Note: the PDK is modified. The flow below ran on ASAP7 with modified .lib files, in which the cells' delays, pin capacitances and power were randomly rescaled. The results are therefore not those of the original ASAP7. The other PDK files (.lef, .gds, wire RC) are unchanged.

==> src/rtl/mux_2x1_arbiter_if.sv <==
// Channel bundle for the two-requester arbiter: request/data lines from the
// requesters and the grant, select and registered data toward the consumer.
// The master modport is the requester/consumer side; slave is the arbiter.
interface mux_2x1_arbiter_if #(
  parameter int DATA_W = 8
);
  logic              req_a;
  logic              req_b;
  logic [DATA_W-1:0] data_a;
  logic [DATA_W-1:0] data_b;
  logic              gnt_a;
  logic              gnt_b;
  logic              sel;
  logic [DATA_W-1:0] out_data;
  logic              out_valid;

  modport master (
    output req_a, req_b, data_a, data_b,
    input  gnt_a, gnt_b, sel, out_data, out_valid
  );

  modport slave (
    input  req_a, req_b, data_a, data_b,
    output gnt_a, gnt_b, sel, out_data, out_valid
  );
endinterface

==> src/rtl/mux_2x1_arbiter.sv <==
// Two-requester arbiter owning the select of a shared 2:1 data channel.
// Grants one side at a time, caps a burst at MAX_HOLD beats while the other
// side waits (0 = no cap), and registers the granted beat toward the consumer.
// Optional macro MUX_ARB_FIXED_PRIO_EN: ties always go to A instead of
// alternating through the last-granted side.
module mux_2x1_arbiter #(
  parameter int DATA_W   = 8,
  parameter int MAX_HOLD = 4
) (
  input  logic              clk,
  input  logic              rst,
  mux_2x1_arbiter_if.slave  bus
);

  localparam int CNT_W = (MAX_HOLD < 1) ? 1 : $clog2(MAX_HOLD + 1);
  localparam logic [CNT_W-1:0] HOLD_LAST = (MAX_HOLD == 0) ? '0 : CNT_W'(MAX_HOLD - 1);
  localparam logic [CNT_W-1:0] HOLD_SAT  = CNT_W'(MAX_HOLD);
  localparam bit HOLD_EN = (MAX_HOLD != 0);

  typedef enum logic [1:0] {
    IDLE    = 2'd0,
    GRANT_A = 2'd1,
    GRANT_B = 2'd2
  } state_t;

  state_t            state;
  state_t            state_nxt;
  logic [CNT_W-1:0]  hold_cnt;
  logic              beat;
  logic              hold_hit;
  logic              tie_pick_b;
  logic              sel_int;
  logic [DATA_W-1:0] mux_data;

  assign sel_int  = (state == GRANT_B);
  assign mux_data = sel_int ? bus.data_b : bus.data_a;
  assign beat     = ((state == GRANT_A) && bus.req_a) || ((state == GRANT_B) && bus.req_b);
  // The current beat is the last one allowed before the waiting side takes over
  assign hold_hit = HOLD_EN && (hold_cnt == HOLD_LAST);

  assign bus.gnt_a = (state == GRANT_A);
  assign bus.gnt_b = (state == GRANT_B);
  assign bus.sel   = sel_int;

`ifdef MUX_ARB_FIXED_PRIO_EN
  assign tie_pick_b = 1'b0;
`else
  logic last_gnt;

  assign tie_pick_b = ~last_gnt;

  // Remember which side was granted most recently (1 = B) so ties alternate
  always_ff @(posedge clk or posedge rst) begin
    if (rst) begin
      last_gnt <= 1'b1;
    end else if ((state_nxt == GRANT_A) && (state != GRANT_A)) begin
      last_gnt <= 1'b0;
    end else if ((state_nxt == GRANT_B) && (state != GRANT_B)) begin
      last_gnt <= 1'b1;
    end
  end
`endif

  // Grant state register
  always_ff @(posedge clk or posedge rst) begin
    if (rst) begin
      state <= IDLE;
    end else begin
      state <= state_nxt;
    end
  end

  // Next grant: tie-break from idle, immediate handover on release, forced rotation at the hold cap
  always_comb begin
    state_nxt = state;
    case (state)
      IDLE: begin
        if (bus.req_a && bus.req_b) begin
          state_nxt = tie_pick_b ? GRANT_B : GRANT_A;
        end else if (bus.req_a) begin
          state_nxt = GRANT_A;
        end else if (bus.req_b) begin
          state_nxt = GRANT_B;
        end
      end
      GRANT_A: begin
        if (!bus.req_a) begin
          state_nxt = bus.req_b ? GRANT_B : IDLE;
        end else if (hold_hit && bus.req_b) begin
          state_nxt = GRANT_B;
        end
      end
      GRANT_B: begin
        if (!bus.req_b) begin
          state_nxt = bus.req_a ? GRANT_A : IDLE;
        end else if (hold_hit && bus.req_a) begin
          state_nxt = GRANT_A;
        end
      end
      default: begin
        state_nxt = IDLE;
      end
    endcase
  end

  // Beats within the current grant, restarting on every grant change and saturating at the cap
  always_ff @(posedge clk or posedge rst) begin
    if (rst) begin
      hold_cnt <= '0;
    end else if ((state_nxt != state) || (state_nxt == IDLE)) begin
      hold_cnt <= '0;
    end else if (beat && (hold_cnt != HOLD_SAT)) begin
      hold_cnt <= hold_cnt + CNT_W'(1);
    end
  end

  // Registered output stage: data is captured only on beats and held otherwise
  always_ff @(posedge clk or posedge rst) begin
    if (rst) begin
      bus.out_valid <= 1'b0;
      bus.out_data  <= '0;
    end else begin
      bus.out_valid <= beat;
      if (beat) begin
        bus.out_data <= mux_data;
      end
    end
  end

endmodule

==> src/flat_wrapper.sv <==
// flat-port wrapper written by rule: the top's interface ports become plain ports
module mux_2x1_arbiter_flat 
#(
  parameter int DATA_W   = 8,
  parameter int MAX_HOLD = 4
)
  (clk, rst, bus_req_a, bus_req_b, bus_data_a, bus_data_b, bus_gnt_a, bus_gnt_b, bus_sel, bus_out_data, bus_out_valid);
  mux_2x1_arbiter_if #(.DATA_W(DATA_W)) bus_i ();
  input  logic clk;
  input  logic rst;
  input wire logic [$bits(bus_i.req_a)-1:0] bus_req_a;
  input wire logic [$bits(bus_i.req_b)-1:0] bus_req_b;
  input wire logic [$bits(bus_i.data_a)-1:0] bus_data_a;
  input wire logic [$bits(bus_i.data_b)-1:0] bus_data_b;
  output wire logic [$bits(bus_i.gnt_a)-1:0] bus_gnt_a;
  output wire logic [$bits(bus_i.gnt_b)-1:0] bus_gnt_b;
  output wire logic [$bits(bus_i.sel)-1:0] bus_sel;
  output wire logic [$bits(bus_i.out_data)-1:0] bus_out_data;
  output wire logic [$bits(bus_i.out_valid)-1:0] bus_out_valid;
  assign bus_i.req_a = bus_req_a;
  assign bus_i.req_b = bus_req_b;
  assign bus_i.data_a = bus_data_a;
  assign bus_i.data_b = bus_data_b;
  assign bus_gnt_a = bus_i.gnt_a;
  assign bus_gnt_b = bus_i.gnt_b;
  assign bus_sel = bus_i.sel;
  assign bus_out_data = bus_i.out_data;
  assign bus_out_valid = bus_i.out_valid;
  mux_2x1_arbiter #(.DATA_W(DATA_W), .MAX_HOLD(MAX_HOLD)) u_core (.clk(clk), .rst(rst), .bus(bus_i));
endmodule
==> config.mk <==
export PLATFORM = asap7
export DESIGN_NAME = mux_2x1_arbiter_flat
export DESIGN_NICKNAME = d
export VERILOG_FILES = /design/src/rtl/mux_2x1_arbiter_if.sv /design/src/rtl/mux_2x1_arbiter.sv /design/src/flat_wrapper.sv
export SDC_FILE = /design/constraint.sdc
export NUM_CORES = 1
export LEC_CHECK = 0
export ABC_AREA = 1
export BC_NLDM_LIB_FILES = /design/modified/asap7sc7p5t_AO_RVT_FF_nldm_211120.lib /design/modified/asap7sc7p5t_INVBUF_RVT_FF_nldm_220122.lib /design/modified/asap7sc7p5t_OA_RVT_FF_nldm_211120.lib /design/modified/asap7sc7p5t_SIMPLE_RVT_FF_nldm_211120.lib /design/modified/asap7sc7p5t_SEQ_RVT_FF_nldm_220123.lib
export BUFFER_PORTS_ARGS = -buffer_cell BUFx2_ASAP7_75t_R
export CORE_MARGIN = 2
export CORE_UTILIZATION = 53
export CORNER = BC
export CTS_CLUSTER_DIAMETER = 25
export CTS_CLUSTER_SIZE = 10
export DETAILED_ROUTE_END_ITERATION = 8
export GPL_ROUTABILITY_DRIVEN = 0
export PLACE_DENSITY_LB_ADDON = 0.2
export SKIP_CTS_REPAIR_TIMING = 1
export SYNTH_ARGS = -nofsm -noshare
export SYNTH_HDL_FRONTEND = slang
export SYNTH_SLANG_ARGS = --single-unit
==> constraint.sdc <==
# times in ps, capacitances in fF
create_clock -name clk -period 595 [get_ports clk]
set_input_delay 0 -clock clk [delete_from_list [all_inputs] [get_ports clk]]
set_output_delay 0 -clock clk [all_outputs]
set_load 2 [all_outputs]
==> asap7_excerpts/config.mk <==
# From asap7/config.mk (excerpt)
# A value set with ?= is a default, which the design's own settings replace.
export DONT_USE_CELLS          = *x1p*_ASAP7* *xp*_ASAP7*
export DONT_USE_CELLS          += SDF* ICG*
export IO_PLACER_H             ?= M4
export IO_PLACER_V             ?= M5
export MIN_ROUTING_LAYER       ?= M2
export MIN_CLK_ROUTING_LAYER   ?= M4
export MAX_ROUTING_LAYER       ?= M7
==> asap7_excerpts/tech.lef <==
# From asap7/lef/asap7_tech_1x_201209.lef (excerpt)
LAYER M2
  TYPE ROUTING ;
  DIRECTION HORIZONTAL ;
  WIDTH 0.018 ;
  PITCH 0.045 0.036 ;
END M2
LAYER M3
  TYPE ROUTING ;
  DIRECTION VERTICAL ;
  PITCH 0.036 ;
  WIDTH 0.018 ;
END M3
LAYER M4
  TYPE ROUTING ;
  DIRECTION HORIZONTAL ;
  PITCH 0.048 ;
  WIDTH 0.024 ;
END M4
LAYER M5
  TYPE ROUTING ;
  DIRECTION VERTICAL ;
  PITCH 0.048 ;
  WIDTH 0.024 ;
END M5
LAYER M6
  TYPE ROUTING ;
  DIRECTION HORIZONTAL ;
  PITCH 0.064 ;
  WIDTH 0.032 ;
END M6
LAYER M7
  TYPE ROUTING ;
  DIRECTION VERTICAL ;
  PITCH 0.064 ;
  WIDTH 0.032 ;
  TYPE ROUTING ;
  DIRECTION VERTICAL ;
END M7
# From asap7/lef/asap7sc7p5t_28_R_1x_220121a.lef (excerpt)
SITE asap7sc7p5t
  CLASS CORE ;
  SIZE 0.054 BY 0.270 ;
END asap7sc7p5t
==> asap7_excerpts/setRC.tcl <==
# From asap7/setRC.tcl (excerpt)
# Resistance in kohm and capacitance in fF, per um of wire. Final timing uses extracted values instead.
set_layer_rc -layer M2 -resistance 4.62311E-02 -capacitance 1.84542E-01
set_layer_rc -layer M3 -resistance 3.63251E-02 -capacitance 1.53955E-01
set_layer_rc -layer M4 -resistance 2.03083E-02 -capacitance 1.89434E-01
set_layer_rc -layer M5 -resistance 1.93005E-02 -capacitance 1.71593E-01
set_layer_rc -layer M6 -resistance 1.18619E-02 -capacitance 1.76146E-01
set_layer_rc -layer M7 -resistance 1.25311E-02 -capacitance 1.47030E-01
set_wire_rc -signal -resistance 3.23151E-02 -capacitance 1.73323E-01
set_wire_rc -clock -resistance 5.13971E-02 -capacitance 1.44549E-01
==> asap7_excerpts/modified/cells.lib <==
/* modified .lib (not the original values) */
/* Excerpt of the modified library that the flow read. Cells: for some kinds of gate, the type with
   the most total area after synthesis of run 1. It also covers part of the worst setup path after
   layout of run 1. Delay tables are given for some arcs of that path, cut to the rows and columns
   near its slews and loads. Where several tables fit an arc's edges, the slowest sets its delay;
   tables that set no delay on this path are left out. The other tables are samples, cut to their
   first index points. Units and nominal conditions, the same in each file, are given once.
   Everything else is left out. */
/* /design/modified/asap7sc7p5t_AO_RVT_FF_nldm_211120.lib (modified) */
library (asap7sc7p5t_AO_RVT_FF_nldm_211120) {
  delay_model : table_lookup;
  capacitive_load_unit (1,ff);
  leakage_power_unit : "1pW";
  time_unit : "1ps";
  voltage_unit : "1V";
  input_threshold_pct_fall : 50;
  input_threshold_pct_rise : 50;
  nom_voltage : 0.77;
  output_threshold_pct_fall : 50;
  output_threshold_pct_rise : 50;
  slew_lower_threshold_pct_fall : 10;
  slew_lower_threshold_pct_rise : 10;
  slew_upper_threshold_pct_fall : 90;
  slew_upper_threshold_pct_rise : 90;
  lu_table_template (delay_template_7x7_x1) {
    variable_1 : input_net_transition;
    variable_2 : total_output_net_capacitance;
  }
  cell (AO21x1_ASAP7_75t_R) {
    area : 0.08748;
    leakage_power () {
      value : 39.3672;
    }
    pin (Y) {
      direction : output;
      function : "(A1 * A2) + (B)";
      timing () {
        related_pin : "B";
        timing_sense : positive_unate;
        timing_type : combinational;
        when : "(!A1 * A2)";
        cell_rise (delay_template_7x7_x1) {
          index_1 ("10, 20, 40");
          index_2 ("0.72, 1.44, 2.88");
          values ( \
            "17.866, 21.047, 26.9816", \
            "21.0695, 24.3163, 30.3101", \
            "25.3603, 28.6213, 34.6018" \
          );
        }
      }
    }
    pin (A1) {
      direction : input;
      capacitance : 0.78741;
    }
    pin (A2) {
      direction : input;
      capacitance : 0.8054;
    }
    pin (B) {
      direction : input;
      capacitance : 0.805768;
    }
  }
}
/* /design/modified/asap7sc7p5t_INVBUF_RVT_FF_nldm_220122.lib (modified) */
library (asap7sc7p5t_INVBUF_RVT_FF_nldm_211120) {
  lu_table_template (delay_template_7x7_x1) {
    variable_1 : input_net_transition;
    variable_2 : total_output_net_capacitance;
  }
  cell (BUFx12f_ASAP7_75t_R) {
    area : 0.26244;
    leakage_power () {
      value : 187.87;
    }
    pin (Y) {
      direction : output;
      function : "A";
      timing () {
        related_pin : "A";
        timing_sense : positive_unate;
        timing_type : combinational;
        cell_rise (delay_template_7x7_x1) {
          index_1 ("5, 10");
          index_2 ("5.76, 11.52, 23.04");
          values ( \
            "16.4773, 19.0805, 23.5813", \
            "18.6061, 21.2036, 25.7005" \
          );
        }
      }
    }
    pin (A) {
      direction : input;
      capacitance : 3.82457;
    }
  }
  cell (INVx1_ASAP7_75t_R) {
    area : 0.04374;
    leakage_power () {
      value : 21.2005;
    }
    pin (Y) {
      direction : output;
      function : "!A";
      timing () {
        related_pin : "A";
        timing_sense : negative_unate;
        timing_type : combinational;
        cell_rise (delay_template_7x7_x1) {
          index_1 ("80, 160, 320");
          index_2 ("5.76, 11.52");
          values ( \
            "46.9718, 68.0506", \
            "63.7255, 91.8804", \
            "86.5534, 125.048" \
          );
        }
      }
    }
    pin (A) {
      direction : input;
      capacitance : 0.813622;
    }
  }
}
/* /design/modified/asap7sc7p5t_OA_RVT_FF_nldm_211120.lib (modified) */
library (asap7sc7p5t_OA_RVT_FF_nldm_211120) {
  lu_table_template (delay_template_7x7_x1) {
    variable_1 : input_net_transition;
    variable_2 : total_output_net_capacitance;
  }
  power_lut_template (power_template_7x7_x1) {
    variable_1 : input_transition_time;
    variable_2 : total_output_net_capacitance;
  }
  cell (OA21x2_ASAP7_75t_R) {
    area : 0.10206;
    leakage_power () {
      value : 60.3804;
    }
    pin (Y) {
      direction : output;
      function : "(A1 * B) + (A2 * B)";
      timing () {
        related_pin : "A1";
        timing_sense : positive_unate;
        timing_type : combinational;
        cell_rise (delay_template_7x7_x1) {
          index_1 ("10, 20");
          index_2 ("1.44, 2.88");
          values ( \
            "28.9877, 33.2781", \
            "33.7371, 37.9833" \
          );
        }
      }
      internal_power () {
        related_pin : "B";
        when : "(!A1 * A2)";
        rise_power (power_template_7x7_x1) {
          index_1 ("5, 10");
          index_2 ("1.44, 2.88, 5.76");
          values ( \
            "0.234366, 0.245212, 0.257298", \
            "0.227998, 0.238124, 0.250852" \
          );
        }
      }
    }
    pin (A1) {
      direction : input;
      capacitance : 0.847149;
    }
    pin (A2) {
      direction : input;
      capacitance : 0.888431;
    }
    pin (B) {
      direction : input;
      capacitance : 0.87176;
    }
  }
}
/* /design/modified/asap7sc7p5t_SIMPLE_RVT_FF_nldm_211120.lib (modified) */
library (asap7sc7p5t_SIMPLE_RVT_FF_nldm_250407) {
  lu_table_template (delay_template_7x7) {
    variable_1 : input_net_transition;
    variable_2 : total_output_net_capacitance;
  }
  power_lut_template (power_template_7x7) {
    variable_1 : input_transition_time;
    variable_2 : total_output_net_capacitance;
  }
  cell (AND2x2_ASAP7_75t_R) {
    area : 0.08748;
    cell_leakage_power : 52.092;
    leakage_power () {
      value : 52.092;
    }
    pin (Y) {
      direction : output;
      function : "(A * B)";
      timing () {
        related_pin : "A";
        timing_sense : positive_unate;
        timing_type : combinational;
        cell_rise (delay_template_7x7) {
          index_1 ("80, 160");
          index_2 ("1.44, 2.88");
          values ( \
            "42.3785, 47.209", \
            "49.4956, 54.6495" \
          );
        }
      }
    }
    pin (A) {
      direction : input;
      capacitance : 0.678632;
    }
    pin (B) {
      direction : input;
      capacitance : 0.692413;
    }
  }
  cell (NAND2x1_ASAP7_75t_R) {
    area : 0.08748;
    cell_leakage_power : 48.195;
    leakage_power () {
      value : 48.195;
    }
    pin (Y) {
      direction : output;
      function : "(!A) + (!B)";
      timing () {
        related_pin : "A";
        timing_sense : negative_unate;
        timing_type : combinational;
        cell_rise (delay_template_7x7) {
          index_1 ("5, 10");
          index_2 ("0.72, 1.44, 2.88");
          values ( \
            "11.71, 14.7334, 20.6104", \
            "14.1849, 17.2264, 23.1435" \
          );
        }
      }
      internal_power () {
        related_pin : "B";
        rise_power (power_template_7x7) {
          index_1 ("5, 10, 20");
          index_2 ("0.72, 1.44");
          values ( \
            "0.261582, 0.285994", \
            "0.238578, 0.259758", \
            "0.230446, 0.243116" \
          );
        }
      }
    }
    pin (A) {
      direction : input;
      capacitance : 1.52136;
    }
    pin (B) {
      direction : input;
      capacitance : 1.52358;
    }
  }
  cell (NOR2x1_ASAP7_75t_R) {
    area : 0.08748;
    pin (Y) {
      direction : output;
      function : "(!A * !B)";
      timing () {
        related_pin : "A";
        timing_sense : negative_unate;
        timing_type : combinational;
        cell_fall (delay_template_7x7) {
          index_1 ("80, 160");
          index_2 ("2.88, 5.76, 11.52");
          values ( \
            "54.7148, 75.1716, 107.365", \
            "71.7147, 98.7133, 141.057" \
          );
        }
      }
    }
    pin (A) {
      direction : input;
      capacitance : 1.29643;
    }
    pin (B) {
      direction : input;
      capacitance : 1.31399;
    }
  }
  cell (NOR2x2_ASAP7_75t_R) {
    area : 0.1458;
    cell_leakage_power : 55.9665;
    leakage_power () {
      value : 55.9665;
    }
    pin (Y) {
      direction : output;
      function : "(!A * !B)";
    }
    pin (A) {
      direction : input;
      capacitance : 2.50889;
    }
    pin (B) {
      direction : input;
      capacitance : 2.64963;
    }
  }
  cell (OR4x1_ASAP7_75t_R) {
    area : 0.10206;
    cell_leakage_power : 30.7305;
    leakage_power () {
      value : 30.7305;
    }
    pin (Y) {
      direction : output;
      function : "(A) + (B) + (C) + (D)";
      timing () {
        related_pin : "A";
        timing_sense : positive_unate;
        timing_type : combinational;
        cell_rise (delay_template_7x7) {
          index_1 ("5, 10, 20");
          index_2 ("0.72, 1.44");
          values ( \
            "13.996, 16.8859", \
            "15.9958, 18.8891", \
            "18.7525, 21.7035" \
          );
        }
      }
    }
    pin (A) {
      direction : input;
      capacitance : 0.808024;
    }
    pin (B) {
      direction : input;
      capacitance : 0.754783;
    }
    pin (C) {
      direction : input;
      capacitance : 0.753171;
    }
    pin (D) {
      direction : input;
      capacitance : 0.775445;
    }
  }
  cell (TIEHIx1_ASAP7_75t_R) {
    area : 0.04374;
    cell_leakage_power : 0.380532;
    leakage_power () {
      value : 0.380532;
    }
    pin (H) {
      direction : output;
      function : "1";
    }
  }
  cell (XOR2x2_ASAP7_75t_R) {
    area : 0.16038;
    cell_leakage_power : 93.0548;
    leakage_power () {
      value : 93.0548;
    }
    pin (Y) {
      direction : output;
      function : "(A * !B) + (!A * B)";
      timing () {
        related_pin : "A";
        timing_sense : non_unate;
        timing_type : combinational;
        cell_rise (delay_template_7x7) {
          index_1 ("5, 10, 20");
          index_2 ("1.44, 2.88, 5.76");
          values ( \
            "27.6957, 30.7953, 36.0718", \
            "29.4549, 32.5595, 37.8349", \
            "32.5145, 35.6217, 40.9005" \
          );
        }
      }
    }
    pin (A) {
      direction : input;
      capacitance : 1.34437;
    }
    pin (B) {
      direction : input;
      capacitance : 1.46035;
    }
  }
}
/* /design/modified/asap7sc7p5t_SEQ_RVT_FF_nldm_220123.lib (modified) */
library (asap7sc7p5t_SEQ_RVT_FF_nldm_220123) {
  lu_table_template (delay_template_7x7) {
    variable_1 : input_net_transition;
    variable_2 : total_output_net_capacitance;
  }
  power_lut_template (passive_power_template_7x1) {
    variable_1 : input_transition_time;
  }
  cell (DFFASRHQNx1_ASAP7_75t_R) {
    area : 0.37908;
    leakage_power () {
      value : 129.656;
    }
    pin (QN) {
      direction : output;
      function : "IQN";
      timing () {
        related_pin : "CLK";
        timing_sense : non_unate;
        timing_type : rising_edge;
        cell_rise (delay_template_7x7) {
          index_1 ("10, 20, 40, 80");
          index_2 ("5.76, 11.52");
          values ( \
            "80.5132, 103.613", \
            "84.3081, 107.399", \
            "89.8068, 112.889", \
            "97.0036, 120.098" \
          );
        }
      }
    }
    pin (CLK) {
      direction : input;
      capacitance : 0.518247;
      internal_power () {
        when : "(!D * !RESETN * !SETN * !QN)";
        rise_power (passive_power_template_7x1) {
          index_1 ("5, 10, 20");
          values ( \
            "0.31443, 0.30988, 0.305474" \
          );
        }
      }
    }
    pin (D) {
      direction : input;
      capacitance : 0.642132;
    }
    pin (RESETN) {
      direction : input;
      capacitance : 0.826996;
    }
    pin (SETN) {
      direction : input;
      capacitance : 1.19939;
    }
    ff (IQN,IQNN) {
      clear : "!SETN";
      clocked_on : "CLK";
      next_state : "!D";
      preset : "!RESETN";
    }
  }
}
(results with the modified .lib)
# The excerpt's cells in the synthesized netlist of run 1
[synth_cell_usage]
columns = ["cell_type", "n", "total_area_um2"]
rows = [
  ["DFFASRHQNx1", 15, 5.686],
  ["NAND2x1", 13, 1.137],
  ["OA21x2", 10, 1.021],
  ["AO21x1", 11, 0.962],
  ["INVx1", 22, 0.962],
  ["AND2x2", 9, 0.787],
  ["NOR2x2", 2, 0.292],
  ["BUFx12f", 1, 0.262],
  ["NOR2x1", 2, 0.175],
  ["XOR2x2", 1, 0.160],
  ["OR4x1", 1, 0.102],
  ["TIEHIx1", 1, 0.044],
  ["other types (12)", 23, 2.668],
  ["total", 111, 14.259],
]

# Cell delays on the worst setup path of the routed design of run 1
# Extracted parasitics: loads include the wires, and delays are computed at the effective capacitance, not at the whole load.
[layout_launch]
path_kind = "register to register"
launch_clock_arrival_ps = 47.7
[layout_arcs]
columns = ["cell_type", "arc", "edges", "input_wire_delay_ps", "in_slew_ps", "fanout", "load_fF", "arc_delay_ps"]
rows = [
  ["DFFASRHQNx1", "CLK->QN", "rise->rise", 0.0, 28.2, 5, 9.65, 101.9],
  ["NOR2x1", "A->Y", "rise->fall", 0.3, 95.8, 12, 11.10, 110.1],
  ["INVx1", "A->Y", "fall->rise", 2.6, 149.6, 9, 8.52, 74.3],
  ["AND2x2", "A->Y", "rise->rise", 0.5, 98.8, 1, 0.84, 42.0],
  ["AO21x1", "B->Y", "rise->rise", 0.1, 15.4, 1, 1.01, 20.8],
  ["OA21x2", "A1->Y", "rise->rise", 0.1, 18.1, 1, 0.91, 31.2],
]
[layout_capture]
t_arrival_ps = 431.6
required_ps = 625.6
slack_ps = 194.0

(results with the modified .lib)
==> results of run 1 <==
[registers in the layout (all words and copies together) (netlist names)]
register / flops
u_core.bus.out_data: 8
u_core.hold_cnt: 3
u_core.state: 2
u_core.bus.out_valid: 1
u_core.last_gnt: 1
[metal layers]
metal | global-route usage [%] | vias to the layer above
M1 | - | 436
M2 | 8.30 | 553
M3 | 7.39 | 67
M4 | 2.03 | 28
M5 | 2.34 | 0
M6 | 0 | 0
M7 | 0 | -
[power by group through the flow]
stage | clock, mW | combinational, mW | sequential [mW]
after CTS | 0.0192 | 0.147 | 0.0790
final | 0.0189 | 0.147 | 0.0788
after global placement | 0 | 0.144 | 0.0794
after detailed placement | 0 | 0.146 | 0.0801
after floorplan | 0 | 0.126 | 0.0783
after global routing | 0.0207 | 0.153 | 0.0802
[critical path: stages (launching register included)]
cell	delay, ps
DFFASRHQNx1	102
NOR2x1	110
INVx1	74
AND2x2	42
AO21x1	21
OA21x2	31
[logic make-up (layout without fill, tap and decap cells)]
| family | count (synthesis) | after routing | share of synthesized area, % |
|---|---|---|---|
| DFF | 15 | 15 | 39.9 |
| other | 1 | 15 | 0.307 |
| and+or+nand+nor | 35 | 35 | 24.9 |
| xor gates and xnor gates | 1 | 1 | 1.12 |
| AOI/OAI and AO/OA | 31 | 31 | 22.3 |
| buffers and inverters | 28 | 70 | 11.5 |
[final cells by class]
class                           count  area, um2  area share [%]
Inverter                           25       1.21            6.45
Timing Repair Buffer               41       2.99            15.9
Clock buffer                        3      0.219            1.17
Sequential cell                    15       5.69            30.3
Tie cell                           15      0.656            3.50
Clock inverter                      1     0.0437           0.233
Multi-Input combinational cell     67       6.90            36.8
Tap cell                           36       1.05            5.60
[placed cells by master, fill, tap and decap left out]
cell	n
BUFx2	44
INVx1	23
DFFASRHQNx1	15
TIEHIx1	15
NAND2x1	13
AO21x1	11
OA21x2	10
AND2x2	9
NAND2x2	5
AOI21x1	5
OAI21x1	4
NOR2x2	2
NOR2x1	2
INVx3	1
INVx2	1
NAND3x1	1
OR4x1	1
AND3x1	1
AOI22x1	1
XOR2x2	1
INVx6	1
OR2x2	1
[worst max-delay path by stage]
stage / startpoint / to / slack, ps / depth (start not counted)
finish: u_core.state[1]$_DFF_PP0_ / u_core.bus.out_data[3]$_DFFE_PP0P_ / 194 / 5
global placement: u_core.state[1]$_DFF_PP0_ / u_core.bus.out_data[3]$_DFFE_PP0P_ / 210 / 5
global route: u_core.state[1]$_DFF_PP0_ / u_core.bus.out_data[3]$_DFFE_PP0P_ / 180 / 5
CTS: u_core.state[1]$_DFF_PP0_ / u_core.bus.out_data[3]$_DFFE_PP0P_ / 193 / 5
floorplan: u_core.state[0]$_DFF_PP0_ / u_core.bus.out_data[2]$_DFFE_PP0P_ / 292 / 7
detailed placement: u_core.state[1]$_DFF_PP0_ / u_core.bus.out_data[0]$_DFFE_PP0P_ / 201 / 5
==> flow_metrics.py, run 1 <==
metrics = {
    "run_status": {
        "outcome": "finished, final reports clean",
    },
    "floorplan": {
        "rows": 18,
        "start_util_pct": 57.2,
        "core_area_um2": 24.9,
        "pin_count": 32,
        "die_w_um": 9.19,
        "dieHeight_um": 9.19,
        "fp.dieArea_um2": 84.4,
    },
    "global_routing": {
        "grt_start_max_net_pins": 17,
        "first_global_vias": 925,
        "gr-usage-all-layers_pct": 4.07,
        "overflow": 0,
        "grt_pass1_wl_um": 445,
    },
    "power_and_ir_drop": {
        "p_int_mw": 0.122,
        "total_power_mw": 0.244,
        "pwr-share-seq_pct": 32.2,
        "ir_drop_mv": 5.54,
        "p_switching_mw": 0.122,
        "power.share.combinational_pct": 60.0,
        "power.density_nw_per_um2": 13000,
        "swShare_pct": 50.0,
        "p_leak_nw": 5.20,
        "clkPwrFrac_pct": 7.7,
    },
    "placed_design": {
        "dpl_cell_area_um2": 17.8,
        "place.port_buffers": 31,
        "dp_slack_ps": 201,
        "dp_cells": 189,
        "hpwl_um": 238,
    },
    "timing": {
        "tightestPinTransition_ps": 153,
        "final-hold-violation-count": 0,
        "drv_slew": 0,
        "min_period_over_period_pct": 67.4,
        "final.setup.worst_slack_ps": 194,
        "final-setup-viol-count": 0,
        "hold_ws_ps": 1.33,
        "skew_ps": 3.20,
        "fmaxAchievable_ghz": 2.49,
        "finalSetupTns_ps": 0,
        "relSlewSlack_pct": 52.3,
        "finalCriticalPeriod_ps": 401,
        "rsz0062_at_grt": "false",
    },
    "synth": {
        "synth_top_cells_by_count": "INVx1, DFFASRHQNx1, NAND2x1",
        "ys_async_sr_fraction_pct": 100,
        "yosys_warnings": 1,
        "yosysTopAreaCell": "DFFASRHQNx1",
        "ys.flop_type": "DFFASRHQNx1",
        "netlist_area_um2": 14.3,
        "synth_area_leaders": "DFFASRHQNx1, NAND2x1, OA21x2, AO21x1, INVx1",
        "synthCells": 111,
        "synth.avg_cell_area_um2": 0.128,
        "seq_area_frac_synth_pct": 39.9,
        "yosysMostFrequentCell": "INVx1",
        "synth_cell_types": 24,
        "synth.top_cell.area_share_pct": 39.9,
        "yosys_register_bits": 15,
    },
    "detailed_routing": {
        "vias_per_cell": 5.34,
        "wl_per_cell_um": 1.44,
        "wl_um": 293,
        "drt-m2-wl_um": 104,
        "wl_m3_um": 134,
        "dr.first_iter.drc_count": 22,
        "highest_layer": "M5",
        "wl_m4_um": 25,
        "drt_first_pass_iters": 2,
        "vias": 1084,
        "drtAntennaViolNets": 0,
        "drc": 0,
    },
    "setup_path": {
        "endpoint_kind": "flip-flop",
        "critPathKind": "reg2reg",
        "r2r-start": "u_core.state[1]$_DFF_PP0_",
        "crit_path_max_fanout": 12,
        "critPathLaunchType": "flip-flop",
        "r2r-end": "u_core.bus.out_data[3]$_DFFE_PP0P_",
        "r2r_setup_slack_ps": 194,
        "cp.required_ps": 626,
        "crit_arrival_ps": 432,
        "reg2reg_depth": 5,
    },
    "cells_and_area": {
        "fin_cells": 203,
        "drive_above_1_share_pct": 44.9,
        "final_util_pct": 75.2,
        "fill_cells": 131,
        "nNetsFinal": 188,
        "area_growth_pct": 31.5,
        "stdcell_area_um2": 18.7,
        "antenna_cells": 0,
    },
    "cts": {
        "cts_max_level": 1,
        "cts_tree": "done",
        "clk_path_buf_depth": 2,
        "root_buffer": "BUFx2",
        "clk_latency_ps": 48,
        "numCtsBuffers": 3,
        "path_clk_slew_ps": 28,
        "clock-sinks": 15,
    },
    "job": {
        "maxCapViolations": 0,
    },
    "worst_hold_path": {
        "hold_class": "in2async",
    },
}
Power figures use the tool's default switching activity.
==> inputs of run 2 (changes only) <==
--- a/config.mk
+++ b/config.mk
@@ -9,7 +9,7 @@
 export BC_NLDM_LIB_FILES = /design/modified/asap7sc7p5t_AO_RVT_FF_nldm_211120.lib /design/modified/asap7sc7p5t_INVBUF_RVT_FF_nldm_220122.lib /design/modified/asap7sc7p5t_OA_RVT_FF_nldm_211120.lib /design/modified/asap7sc7p5t_SIMPLE_RVT_FF_nldm_211120.lib /design/modified/asap7sc7p5t_SEQ_RVT_FF_nldm_220123.lib
 export BUFFER_PORTS_ARGS = -buffer_cell BUFx2_ASAP7_75t_R
 export CORE_MARGIN = 2
-export CORE_UTILIZATION = 53
+export CORE_UTILIZATION = 52
 export CORNER = BC
 export CTS_CLUSTER_DIAMETER = 25
 export CTS_CLUSTER_SIZE = 10
==> constraint.sdc (replaced) <==
# times in ps, capacitances in fF
create_clock -name clk -period 393 [get_ports clk]
set_input_delay 0 -clock clk [delete_from_list [all_inputs] [get_ports clk]]
set_output_delay 0 -clock clk [all_outputs]
set_load 2 [all_outputs]
(results with the modified .lib)
==> run 2 against run 1 <==
Effect of this change:
- non-clock buffer count up 1
- combinational power up 52%
- cell area increased by 0.47%
- clock-buffer cell count did not move
- routed wire length up 0.34%
- clock skew increased by 0.50 ps
- sequential cell count stayed put
- die area grew 1.1%
- critical path depth grew 1
- sequential share of layout area shrank 0.14 points
- maximum frequency is 28% higher
- worst hold slack got worse by 0.25 ps
- critical path type unchanged
==> flow_metrics.py, run 2 (synthesis results as in run 1) <==
metrics = {
    "cells_and_area": {
        "area_growth_pct": 32.1,
        "largestRegisters": "u_core.bus.out_data (8), u_core.hold_cnt (3), u_core.state (2)",
        "antenna_cells": 0,
        "final_cell_mix": "BUFx2, INVx1, DFFASRHQNx1, TIEHIx1, NAND2x1",
        "fill_cells": 141,
        "nNetsFinal": 189,
        "layout_commonest_cell": "BUFx2",
        "largest_register_ffs": 8,
        "top_register": "u_core.bus.out_data",
        "fin_cells": 204,
        "drive_above_1_share_pct": 45.2,
    },
    "global_routing": {
        "grt_util_m4_pct": 2.30,
        "grt_use_m3_pct": 8.33,
        "top_usage_layer": "M3",
        "grt_pass1_wl_um": 465,
        "gr-usage-all-layers_pct": 4.12,
        "grt_start_max_net_pins": 17,
        "use_m2_pct": 6.97,
        "overflow": 0,
        "first_global_vias": 1040,
    },
    "placed_design": {
        "hpwl_um": 239,
        "dp_cells": 190,
        "place.port_buffers": 31,
    },
    "setup_path": {
        "crit_path_max_fanout": 9,
        "crit_arrival_ps": 344,
        "cp.buffers_inverters": 2,
        "critPathLaunchType": "flip-flop",
        "r2r_setup_slack_ps": 79,
        "r2r-start": "u_core.state[0]$_DFF_PP0_",
        "cp.required_ps": 424,
        "r2r-end": "u_core.bus.out_data[3]$_DFFE_PP0P_",
        "endpoint_kind": "flip-flop",
        "crit_path_frequent_cell": "INVx1",
        "critPathKind": "reg2reg",
        "reg2reg_depth": 6,
        "cpMaxStageDelayCell": "DFFASRHQNx1",
        "slowest_delay_ps": 104,
        "crit_chain": "INVx1 > NOR2x1 > INVx1 > AND2x2 > AO21x1 > OA21x2",
        "crit_family": "flip-flops",
    },
    "detailed_routing": {
        "wl_um": 294,
        "drc": 0,
        "vias_per_cell": 5.21,
        "dr.first_iter.drc_count": 17,
        "wl_per_cell_um": 1.44,
        "vias": 1062,
        "drtAntennaViolNets": 0,
        "drt_first_pass_iters": 2,
    },
    "power_and_ir_drop": {
        "swShare_pct": 50.1,
        "p_leak_nw": 5.22,
        "ir_drop_mv": 9.14,
        "power.share.combinational_pct": 60.2,
        "p_int_mw": 0.185,
        "p_switching_mw": 0.186,
        "pwr-share-seq_pct": 32.0,
        "power.density_nw_per_um2": 19700,
        "clkPwrFrac_pct": 7.8,
    },
    "timing": {
        "relSlewSlack_pct": 66.6,
        "final-setup-viol-count": 0,
        "drv_slew": 0,
        "min_period_over_period_pct": 79.8,
        "finalSetupTns_ps": 0,
        "rsz0062_at_grt": "false",
        "final-hold-violation-count": 0,
        "skew_ps": 3.71,
        "tightestPinTransition_ps": 107,
        "fmaxAchievable_ghz": 3.19,
        "finalCriticalPeriod_ps": 314,
    },
    "cts": {
        "root_buffer": "BUFx2",
        "cts_max_level": 1,
        "numCtsBuffers": 3,
        "clk_path_buf_depth": 2,
        "cts_tree": "done",
        "path_clk_slew_ps": 29,
        "clk_latency_ps": 49,
        "clock-sinks": 15,
    },
    "run_status": {
        "outcome": "finished, final reports clean",
    },
    "floorplan": {
        "start_util_pct": 56.6,
        "pin_count": 32,
        "rows": 18,
        "fp.dieArea_um2": 85.3,
        "die_w_um": 9.24,
        "core_area_um2": 25.2,
        "dieHeight_um": 9.24,
    },
    "worst_hold_path": {
        "hold_class": "in2async",
    },
    "job": {
        "maxCapViolations": 0,
    },
}
## run 2: cell count changes in the layout (fill, tap and decap cells not counted), sizes merged
cell  delta
BUF      +1
## run 2: final cells by class
class,count,area [um2],share of cell area [%]
Multi-Input combinational cell,67,6.90,36.6
Sequential cell,15,5.69,30.2
Timing Repair Buffer,42,3.08,16.3
Inverter,25,1.21,6.42
Tap cell,36,1.05,5.57
Tie cell,15,0.656,3.48
Clock buffer,3,0.219,1.16
Clock inverter,1,0.0437,0.232
## run 2: worst max path at each step
stage,startpoint,endpoint,slack (ps),cells past startpoint
floorplan,u_core.state[0]$_DFF_PP0_,u_core.bus.out_data[2]$_DFFE_PP0P_,90,7
global placement,u_core.state[0]$_DFF_PP0_,u_core.bus.out_data[4]$_DFFE_PP0P_,90,6
detailed placement,u_core.state[0]$_DFF_PP0_,u_core.bus.out_data[3]$_DFFE_PP0P_,86,6
CTS,u_core.state[0]$_DFF_PP0_,u_core.bus.out_data[3]$_DFFE_PP0P_,78,6
global route,u_core.state[0]$_DFF_PP0_,u_core.bus.out_data[3]$_DFFE_PP0P_,69,6
finish,u_core.state[0]$_DFF_PP0_,u_core.bus.out_data[3]$_DFFE_PP0P_,79,6
## run 2: power by group through the flow
stage          Combinational (mW)  Clock (mW)  Sequential [mW]
3_5_place_dp                0.223           0            0.121
3_3_place_gp                0.220           0            0.120
4_1_cts                     0.224      0.0294            0.119
2_1_floorplan               0.191           0            0.119
6_report                    0.224      0.0290            0.119
5_1_grt                     0.234      0.0308            0.120
## run 2: metrics by stage
stage / worst slack (ps) / area [um2] / utilization [%] / power, mW / hold slack [ps]
5_1_grt: 68.5 / 18.8 / 74.8 / 0.386 / 3.01
2_1_floorplan: 89.6 / 14.9 / - / 0.310 / 0.263
6_report: 79.4 / 18.8 / 74.8 / 0.372 / 1.08
4_1_cts: 78.0 / 18.1 / 71.9 / 0.372 / -35.6
3_3_place_gp: 90.4 / 17.8 / 70.8 / 0.340 / 22.8
3_5_place_dp: 85.8 / 17.8 / 70.8 / 0.343 / 23.1
## run 2: worst min-delay path, cell delays in order
cell and delay [ps]:
BUFx2 15, BUFx2 18, BUFx2 18, INVx1 43
## run 2: layer usage
layer	wire, um	vias up
M3	142	53
M5	28	0
M4	27	22
M2	95	549
M1	-	438
M7	0	-
M6	0	0
==> inputs of run 3 (changes only) <==
--- a/config.mk
+++ b/config.mk
@@ -9,7 +9,7 @@
 export BC_NLDM_LIB_FILES = /design/modified/asap7sc7p5t_AO_RVT_FF_nldm_211120.lib /design/modified/asap7sc7p5t_INVBUF_RVT_FF_nldm_220122.lib /design/modified/asap7sc7p5t_OA_RVT_FF_nldm_211120.lib /design/modified/asap7sc7p5t_SIMPLE_RVT_FF_nldm_211120.lib /design/modified/asap7sc7p5t_SEQ_RVT_FF_nldm_220123.lib
 export BUFFER_PORTS_ARGS = -buffer_cell BUFx2_ASAP7_75t_R
 export CORE_MARGIN = 2
-export CORE_UTILIZATION = 52
+export CORE_UTILIZATION = 47
 export CORNER = BC
 export CTS_CLUSTER_DIAMETER = 25
 export CTS_CLUSTER_SIZE = 10
==> constraint.sdc (replaced) <==
# times in ps, capacitances in fF
create_clock -name clk -period 279 [get_ports clk]
set_input_delay 0 -clock clk [delete_from_list [all_inputs] [get_ports clk]]
set_output_delay 0 -clock clk [all_outputs]
set_load 2 [all_outputs]
(results with the modified .lib)
==> run 3 against run 2 <==
Effect of this change:
- worst hold slack better by 0.58 ps
- combinational power rose by 63%
- highest routed layer unchanged
- cell area is 5.7% higher
- routed wire length is 3.1% higher
- critical path type unchanged
- non-clock buffer count up 8
- register-to-register slack lost 86 ps
- the flow now finishes with violations (negative setup slack)
- clock skew down 0.17 ps
- critical path depth grew 1
==> flow_metrics.py, run 3 (synthesis results as in run 1) <==
metrics = {
    "setup_path": {
        "endpoint_kind": "flip-flop",
        "cp.required_ps": 309,
        "critPathLaunchType": "flip-flop",
        "crit_arrival_ps": 316,
        "crit_path_max_fanout": 16,
        "critPathKind": "reg2reg",
    },
    "timing": {
        "relSlewSlack_pct": 65.4,
        "final.setup.worst_slack_ps": -6.83,
        "min_period_over_period_pct": 102,
        "finalSetupTns_ps": -37.3,
        "drv_slew": 0,
        "final-hold-violation-count": 0,
        "rsz0062_at_grt": "true",
        "final-setup-viol-count": 8,
        "finalCriticalPeriod_ps": 286,
        "fmaxAchievable_ghz": 3.50,
        "skew_ps": 3.53,
        "tightestPinTransition_ps": 111,
    },
    "detailed_routing": {
        "wl_per_cell_um": 1.42,
        "vias_per_cell": 5.13,
        "wl_um": 303,
        "dr.first_iter.drc_count": 28,
        "vias": 1097,
        "drc": 0,
        "drtAntennaViolNets": 0,
        "drt_first_pass_iters": 2,
    },
    "cts": {
        "cts_tree": "done",
        "clock-sinks": 15,
        "path_clk_slew_ps": 28,
        "root_buffer": "BUFx2",
        "clk_latency_ps": 48,
        "clk_path_buf_depth": 2,
        "cts_max_level": 1,
        "numCtsBuffers": 3,
    },
    "job": {
        "maxCapViolations": 0,
    },
    "power_and_ir_drop": {
        "total_power_mw": 0.561,
        "ir_drop_mv": 14.2,
        "p_leak_nw": 5.67,
        "power.density_nw_per_um2": 28100,
    },
    "global_routing": {
        "first_global_vias": 1059,
        "overflow": 0,
        "grt_pass1_wl_um": 477,
        "gr-usage-all-layers_pct": 4.06,
        "grt_start_max_net_pins": 17,
    },
    "run_status": {
        "violations": "negative setup slack",
        "outcome": "complete, but fails checks",
    },
    "floorplan": {
        "dieHeight_um": 9.51,
        "rows": 19,
        "fp.dieArea_um2": 90.4,
        "pin_count": 32,
        "core_area_um2": 28.0,
        "start_util_pct": 51.0,
        "die_w_um": 9.51,
    },
    "worst_hold_path": {
        "hold_class": "in2async",
    },
    "cells_and_area": {
        "largest_register_ffs": 8,
        "final_cell_mix": "BUFx2, INVx1, DFFASRHQNx1, TIEHIx1, NAND2x1",
        "stdcell_area_um2": 19.9,
        "largestRegisters": "u_core.bus.out_data (8), u_core.hold_cnt (3), u_core.state (2)",
        "drive_above_1_share_pct": 48.9,
        "layout_commonest_cell": "BUFx2",
        "fin_cells": 214,
        "antenna_cells": 0,
        "nNetsFinal": 197,
        "final_util_pct": 71.2,
        "area_growth_pct": 39.7,
        "top_register": "u_core.bus.out_data",
    },
    "placed_design": {
        "dp_cells": 198,
        "dpl_cell_area_um2": 18.5,
        "place.port_buffers": 31,
        "hpwl_um": 242,
    },
}
==> run 3: worst paths after layout <==
kind / startpoint / endpoint / slack [ps] / cells after the start
setup / recovery: u_core.state[0]$_DFF_PP0_ / u_core.bus.out_data[3]$_DFFE_PP0P_ / -7 / 7
hold reg to reg: u_core.last_gnt$_DFFE_PP1P_ / u_core.last_gnt$_DFFE_PP1P_ / 62 / 1
setup reg to reg: u_core.state[0]$_DFF_PP0_ / u_core.bus.out_data[3]$_DFFE_PP0P_ / -7 / 7
max in group asynchronous: rst / u_core.last_gnt$_DFFE_PP1P_ / 213 / 4
hold / removal: rst / u_core.hold_cnt[2]$_DFFE_PP0P_ / 2 / 4
min in group clk: bus_data_b[7] / u_core.bus.out_data[7]$_DFFE_PP0P_ / 16 / 4
==> run 3: layout make-up <==
class	count	area [um2]
clock buffer	3	0.219
clock inverter	1	0.0437
fill	148	8.06
inverter	25	1.22
multi-input combinational	67	6.95
sequential	15	5.69
tap	38	1.11
tie	15	0.656
timing repair buffer	50	4.02
==> run 3: per-stage QoR <==
step	setup WS [ps]	hold WS (ps)
after global placement	3.26	23.4
after global routing	-14.2	4.85
after floorplan	-21.0	0.263
after detailed placement	0.697	24.0
after CTS	-5.49	-33.2
final	-6.83	1.66
==> run 3: per-layer routing <==
| metal | track usage [%] | wire [um] | vias to the layer above |
|---|---|---|---|
| M2 | 8.14 | 111 | 566 |
| M5 | 2.71 | 19 | 0 |
| M4 | 1.59 | 33 | 14 |
| M3 | 7.58 | 139 | 63 |
| M7 | 0 | 0 | - |
| M6 | 0 | 0 | 0 |
| M1 | - | - | 454 |
==> run 3: worst max-delay path, stage by stage (launching register included) <==
cell and delay (ps):
DFFASRHQNx1 88, BUFx6f 37, NOR2x2 24, INVx3 12, NAND2x2 27, INVx6 22
NAND2x1 22, OA21x2 31
==> run 3: report_power, final <==
part	leakage (nW)	switching, mW	internal [mW]
clock network	0.0576	0.0273	0.0125
logic	4.43	0.212	0.153
registers	1.18	0.0367	0.119
